$ cat config.mk
export PLATFORM = asap7
export DESIGN_NAME = alu_bank_responder_flat
export DESIGN_NICKNAME = d
export VERILOG_FILES = /design/src/rtl/alu_bank_responder_pkg.sv /design/src/rtl/alu_bank_responder_if.sv /design/src/rtl/alu_bank_responder.sv /design/src/flat_wrapper.sv
export SDC_FILE = /design/constraint.sdc
export NUM_CORES = 2
export LEC_CHECK = 0
export BUFFER_PORTS_ARGS = -buffer_cell BUFx2_ASAP7_75t_R
export CAP_MARGIN = 10
export CORE_MARGIN = 0.5
export CORE_UTILIZATION = 60
export CORNER = BC
export CTS_CLUSTER_SIZE = 30
export DETAILED_ROUTE_END_ITERATION = 8
export GPL_TIMING_DRIVEN = 0
export HOLD_SLACK_MARGIN = 8.0
export PLACE_DENSITY = 0.87
export SKIP_LAST_GASP = 1
export SYNTH_ARGS = -nofsm -noshare
export SYNTH_HDL_FRONTEND = slang
export SYNTH_SLANG_ARGS = --single-unit
$ cat constraint.sdc
# times in ps, capacitances in fF
create_clock -name clock -period 950 [get_ports clock]
set_clock_uncertainty 15 [all_clocks]
set_input_delay 95 -clock clock [delete_from_list [all_inputs] [get_ports clock]]
set_output_delay 95 -clock clock [all_outputs]
set_load 10 [all_outputs]
$ cat src/rtl/alu_bank_responder_pkg.sv
// Shared command/response types for the four-bank ALU interface.
package alu_bank_responder_pkg;

    typedef enum logic [1:0] {
        CMD_NOP = 2'd0,
        CMD_ADD = 2'd1,
        CMD_SUB = 2'd2,
        CMD_SHL = 2'd3
    } command_t;

    typedef enum logic [1:0] {
        RSP_NONE     = 2'd0,
        RSP_SUCCESS  = 2'd1,
        RSP_OVERFLOW = 2'd2,
        RSP_INVALID  = 2'd3
    } response_t;

    typedef struct packed {
        command_t    command;
        logic [31:0] data1;
        logic [31:0] data2;
    } input_packet_t;

    typedef struct packed {
        logic [31:0] data;
        response_t   response;
    } output_packet_t;

endpackage

$ cat src/rtl/alu_bank_responder_if.sv
// Per-bank command and response buses between an initiator and the responder.
interface alu_bank_responder_if
    import alu_bank_responder_pkg::*;
#(
    parameter int NUM_BANKS = 4
);

    input_packet_t  [NUM_BANKS-1:0] input_packet;
    output_packet_t [NUM_BANKS-1:0] output_packet;

    modport master (output input_packet, input output_packet);
    modport slave  (input input_packet, output output_packet);

endinterface

$ cat src/rtl/alu_bank_responder.sv
// Four independent ALU banks: each accepts a command, runs it for a fixed
// per-opcode latency, then pulses a response with a sticky result word.
module alu_bank_responder
    import alu_bank_responder_pkg::*;
#(
    parameter int NUM_BANKS = 4,
    parameter int ADD_LAT   = 3,
    parameter int SUB_LAT   = 4,
    parameter int SHL_LAT   = 5
) (
    input logic                 clock,
    input logic                 reset,
    alu_bank_responder_if.slave bus
);

    localparam logic [1:0] IDLE    = 2'd0;
    localparam logic [1:0] EXEC    = 2'd1;
    localparam logic [1:0] RESPOND = 2'd2;

    // The counter is loaded with LAT-1 at acceptance and the result is
    // registered on the edge where it is already zero, giving exactly LAT edges.
    localparam logic [2:0] ADD_CNT = 3'(ADD_LAT - 1);
    localparam logic [2:0] SUB_CNT = 3'(SUB_LAT - 1);
    localparam logic [2:0] SHL_CNT = 3'(SHL_LAT - 1);

    logic [1:0]  state_q [NUM_BANKS];
    logic [2:0]  cnt_q   [NUM_BANKS];
    command_t    cmd_q   [NUM_BANKS];
    logic [31:0] op1_q   [NUM_BANKS];
    logic [31:0] op2_q   [NUM_BANKS];
    output_packet_t [NUM_BANKS-1:0] out_q;

    function automatic logic [2:0] load_count(input command_t cmd);
        logic [2:0] cnt;
        cnt = ADD_CNT;
        case (cmd)
            CMD_SUB: cnt = SUB_CNT;
            CMD_SHL: cnt = SHL_CNT;
            default: cnt = ADD_CNT;
        endcase
        return cnt;
    endfunction

    function automatic output_packet_t execute(input command_t cmd,
                                               input logic [31:0] a,
                                               input logic [31:0] b);
        output_packet_t r;
        logic [32:0]    sum;
        r.data     = '0;
        r.response = RSP_INVALID;
        sum        = '0;
        case (cmd)
            CMD_ADD: begin
                sum        = {1'b0, a} + {1'b0, b};
                r.data     = sum[31:0];
                r.response = sum[32] ? RSP_OVERFLOW : RSP_SUCCESS;
            end
            CMD_SUB: begin
                r.data     = a - b;
                r.response = (b > a) ? RSP_OVERFLOW : RSP_SUCCESS;
            end
            CMD_SHL: begin
                // Shift amounts beyond the word width are rejected rather
                // than silently wrapped to data2[4:0].
                if (b > 32'd31) begin
                    r.data     = '0;
                    r.response = RSP_INVALID;
                end else begin
                    r.data     = a << b[4:0];
                    r.response = RSP_SUCCESS;
                end
            end
            default: begin
                r.data     = '0;
                r.response = RSP_INVALID;
            end
        endcase
        return r;
    endfunction

    // Per-bank FSM: accept in IDLE/RESPOND, count down in EXEC, pulse in RESPOND.
    // NOTE: every piece of bank state is reset, not only the FSM, because the
    // outputs must read zero asynchronously and no stale operand may leak out.
    always_ff @(posedge clock or negedge reset) begin
        if (!reset) begin
            for (int b = 0; b < NUM_BANKS; b++) begin
                state_q[b] <= IDLE;
                cnt_q[b]   <= '0;
                cmd_q[b]   <= CMD_NOP;
                op1_q[b]   <= '0;
                op2_q[b]   <= '0;
                out_q[b]   <= '0;
            end
        end else begin
            // NOTE: non-blocking assignments keep every bank's next state a
            // function of this edge's values only, independent of loop order.
            for (int b = 0; b < NUM_BANKS; b++) begin
                case (state_q[b])
                    IDLE: begin
                        if (bus.input_packet[b].command != CMD_NOP) begin
                            cmd_q[b]   <= bus.input_packet[b].command;
                            op1_q[b]   <= bus.input_packet[b].data1;
                            op2_q[b]   <= bus.input_packet[b].data2;
                            cnt_q[b]   <= load_count(bus.input_packet[b].command);
                            state_q[b] <= EXEC;
                        end
                    end
                    EXEC: begin
                        if (cnt_q[b] == 3'd0) begin
                            out_q[b]   <= execute(cmd_q[b], op1_q[b], op2_q[b]);
                            state_q[b] <= RESPOND;
                        end else begin
                            cnt_q[b] <= cnt_q[b] - 3'd1;
                        end
                    end
                    RESPOND: begin
                        // Data stays sticky; only the response pulse ends here.
                        out_q[b].response <= RSP_NONE;
                        if (bus.input_packet[b].command != CMD_NOP) begin
                            cmd_q[b]   <= bus.input_packet[b].command;
                            op1_q[b]   <= bus.input_packet[b].data1;
                            op2_q[b]   <= bus.input_packet[b].data2;
                            cnt_q[b]   <= load_count(bus.input_packet[b].command);
                            state_q[b] <= EXEC;
                        end else begin
                            state_q[b] <= IDLE;
                        end
                    end
                    default: begin
                        state_q[b] <= IDLE;
                    end
                endcase
            end
        end
    end

    assign bus.output_packet = out_q;

endmodule

$ cat src/flat_wrapper.sv
// flat-port wrapper written by rule: the top's interface ports become plain ports
module alu_bank_responder_flat import alu_bank_responder_pkg::*;
#(
    parameter int NUM_BANKS = 4,
    parameter int ADD_LAT   = 3,
    parameter int SUB_LAT   = 4,
    parameter int SHL_LAT   = 5
)
  (clock, reset, bus_input_packet, bus_output_packet);
  alu_bank_responder_if #(.NUM_BANKS(NUM_BANKS)) bus_i ();
  input logic clock;
  input logic reset;
  input wire logic [$bits(bus_i.input_packet)-1:0] bus_input_packet;
  output wire logic [$bits(bus_i.output_packet)-1:0] bus_output_packet;
  assign bus_i.input_packet = bus_input_packet;
  assign bus_output_packet = bus_i.output_packet;
  alu_bank_responder #(.NUM_BANKS(NUM_BANKS), .ADD_LAT(ADD_LAT), .SUB_LAT(SUB_LAT), .SHL_LAT(SHL_LAT)) u_core (.clock(clock), .reset(reset), .bus(bus_i));
endmodule
==> run summary <==
Status - finished, violations left
Failing checks - slew limit
Drt drc - 0
Total grt overflow - 0
XOR/XNOR Fraction of Synth Area - 9.229%
Post-route clock period utilization - 46.78%
Number of vias per cell - 8.455
Critical-path cell list - BUFx2 > BUFx2 > BUFx2 > NOR2x1 > FAx1 > MAJx2 > OA211x2 > OA31x2 > OA21x2 > OA211x2 > OA211x2 > OA21x2 > OR4x1 > OA211x2 > AOI22x1
Clock tree sinks - 420
CP max FO - 10
CP dominant cell by count - OA211x2
Cell area after synthesis - 632.2 µm²
Initial Utilization - 60.23%
Number of DRC markers in iteration 0 - 1699
GRT Util Overall - 18.09%
Final wirelength - 17460 µm
Nets - 6429
Largest family of logic cells by synthesized area - compound AO/OA/AOI/OAI gates
Fin crit period - 444.4 ps
Max_slew headroom - -10.71%
Synth top area share - 25.18%
Synth unique cells - 52
Fraction of layout cells with a size suffix above 1 - 47.95%
Most common cell after layout, fill and taps aside - BUFx2
Fill cell count - 5421
Ys async rst share - 100.0%
M2 WL - 5276 µm
M3 wire length - 8528 µm
Antenna Cells - 0
Maximum clock frequency - 2250 MHz
Syn Inst Count - 5198
Synth warnings - 1
Clk Latency, worst-skew pair - 84 ps
Die ar. - 1120 µm²
Register area share after synthesis - 25.18%
Area Growth Syn to Fin - 12.10%
Crit path arrival time - 491 ps
Hold Fails Final Rpt - 0
Die W - 33.46 µm
Post-CTS setup buffer count - 0
Core area - 1050 µm²
Worst Max-Slew Pin Slew - 354.3 ps
Post-synthesis register bit count - 420
CTS buffer count - 24
Worst hold margin - 12.18 ps
Complex-gate fraction of the synthesized area - 30.61%
Total number of vias - 54740
Kind of critical path - reg2reg
I/O pin cnt - 402
Crit path max-delay cell type - DFFASRHQNx1
Clock transition at the registers of the reported paths - 18 ps
Pre-antenna DRT Iters - 5
Detail Placement HPWL - 14130 µm
Largest net degree at the start of global routing - 112
Die Y - 33.46 µm
First-pass GRT wire length - 25940 µm
CP Launch Type - flop
Critical path capture point type - flop
Post-route ant nets - 0
CP peak stage delay - 46 ps
Adder-cell share of the synthesized area - 4.202%
GPL Wtd Cong - 0.6854
CTS HTree Levels - 1
RSZ-0062 raised after global routing - false
Most frequent cells in the layout - BUFx2 (885), AO21x1 (610), DFFASRHQNx1 (420), TIEHIx1 (420), INVx1 (414)
CTS root buf - BUFx8
WL M4 - 3075 µm
Dominant cells by area after synthesis - DFFASRHQNx1 (25%), AO21x1 (8.4%), OA21x2 (6.5%), XNOR2x2 (5.8%), AND2x2 (5.2%)
Max_cap viols - 0
Vias in the first global route - 47840
Setup-failing EPs final - 0
Worst EP required - 996 ps
Port buffer count - 401
Worst Hold Class - in2reg
Row count - 120
Final slew viol count - 31
Drt wl/cell - 2.698 µm
Largest area contributor in the netlist - DFFASRHQNx1
Syn_area_per_cell - 0.1216 µm²
Final setup TNS - 0 ps
Clk buf depth - 3
Post-synth top flop - DFFASRHQNx1
Simple-gate share of the synthesized area - 23.07%
CTS tree - done
stage by stage:
step	area, µm²	util [%]	setup WS, ps	cells
floorplan	650.6	-	558.8	5617
finish	708.7	67.51	505.6	6474
global placement	688.6	65.59	271.4	6319
detailed placement	690.1	65.74	516.9	6323
CTS	708.7	67.51	509.8	6474
global route	708.7	67.51	499.2	6474
cell type report:
class | instances | area, µm² | share of cell area, %
flip-flops and latches | 420 | 159.2 | 22.47
multi-input cells | 3954 | 424.3 | 59.87
clock inverters | 15 | 2.537 | 0.3580
plain buffers | 406 | 30.37 | 4.285
tie cells | 420 | 18.37 | 2.592
repair buffers | 512 | 38.53 | 5.437
clock buffers | 29 | 8.296 | 1.171
inverters | 417 | 18.28 | 2.580
well taps | 301 | 8.777 | 1.238
final timing paths:
| path | startpoint | end | slack (ps) | depth (start not counted) |
|---|---|---|---|---|
| max in group asynchronous | reset | u_core.op1_q[10] | 651 | 4 |
| setup / recovery | u_core.op2_q[96] | u_core.bus.output_packet[1] | 506 | 15 |
| min in group asynchronous | reset | u_core.op2_q[93] | 16 | 2 |
| hold reg to reg | u_core.bus.output_packet[33] | u_core.bus.output_packet[33] | 24 | 1 |
| hold / removal | bus_input_packet[221] | u_core.op2_q[23] | 12 | 2 |
| setup reg to reg | u_core.op2_q[96] | u_core.bus.output_packet[1] | 506 | 15 |
flip-flops by register name (all words and copies together) (netlist names):
signal / cells
u_core.bus.output_packet: 136
u_core.cmd_q: 8
u_core.state_q: 8
u_core.op2_q: 128
u_core.cnt_q: 12
u_core.op1_q: 128
cells in the mapped netlist, types with 99 or more instances:
master,instances
OA21x2,402
NAND2x1,276
AND3x1,122
AO221x1,99
NOR2x1,272
XOR2x2,125
XNOR2x2,229
MAJx2,190
OR2x2,304
DFFASRHQNx1,420
AND2x2,379
OA211x2,267
INVx1,414
BUFx2,377
AO21x1,610
OR3x1,148
worst max-delay path: cells and delay by family, from the launching register on:
family,cells,cell delay [ps]
AOI/OAI and AO/OA,8,185
adders and majority gates,2,50
buffers and inverters,3,79
DFF,1,46
and+or+nand+nor,2,41
kinds of logic after synthesis:
kind of cell | Yosys count
AOI/OAI and AO/OA | 1759
buffers and inverters | 823
adders and majority gates | 198
xor gates and xnor gates | 363
DFF | 420
other | 1
and+or+nand+nor | 1634
what timing repair did:
action | 4_1_cts | 5_1_grt
hold endpoints to repair | 137 | 0
hold buffers | 107 | 0
resized for setup | 0 | 0
metal layers:
layer,vias to the layer above,part of all wire [%],global-route usage [%]
M1,19550,-,-
M2,29270,30,41.84
M3,5308,49,37.36
M4,573,18,5.947
M5,24,3.2,3.230
M6,2,0.14,0
M7,-,0.034,0.06461
Power is not shown: default switching activity piles up to over one toggle a cycle in this logic, so the estimate is an artifact.
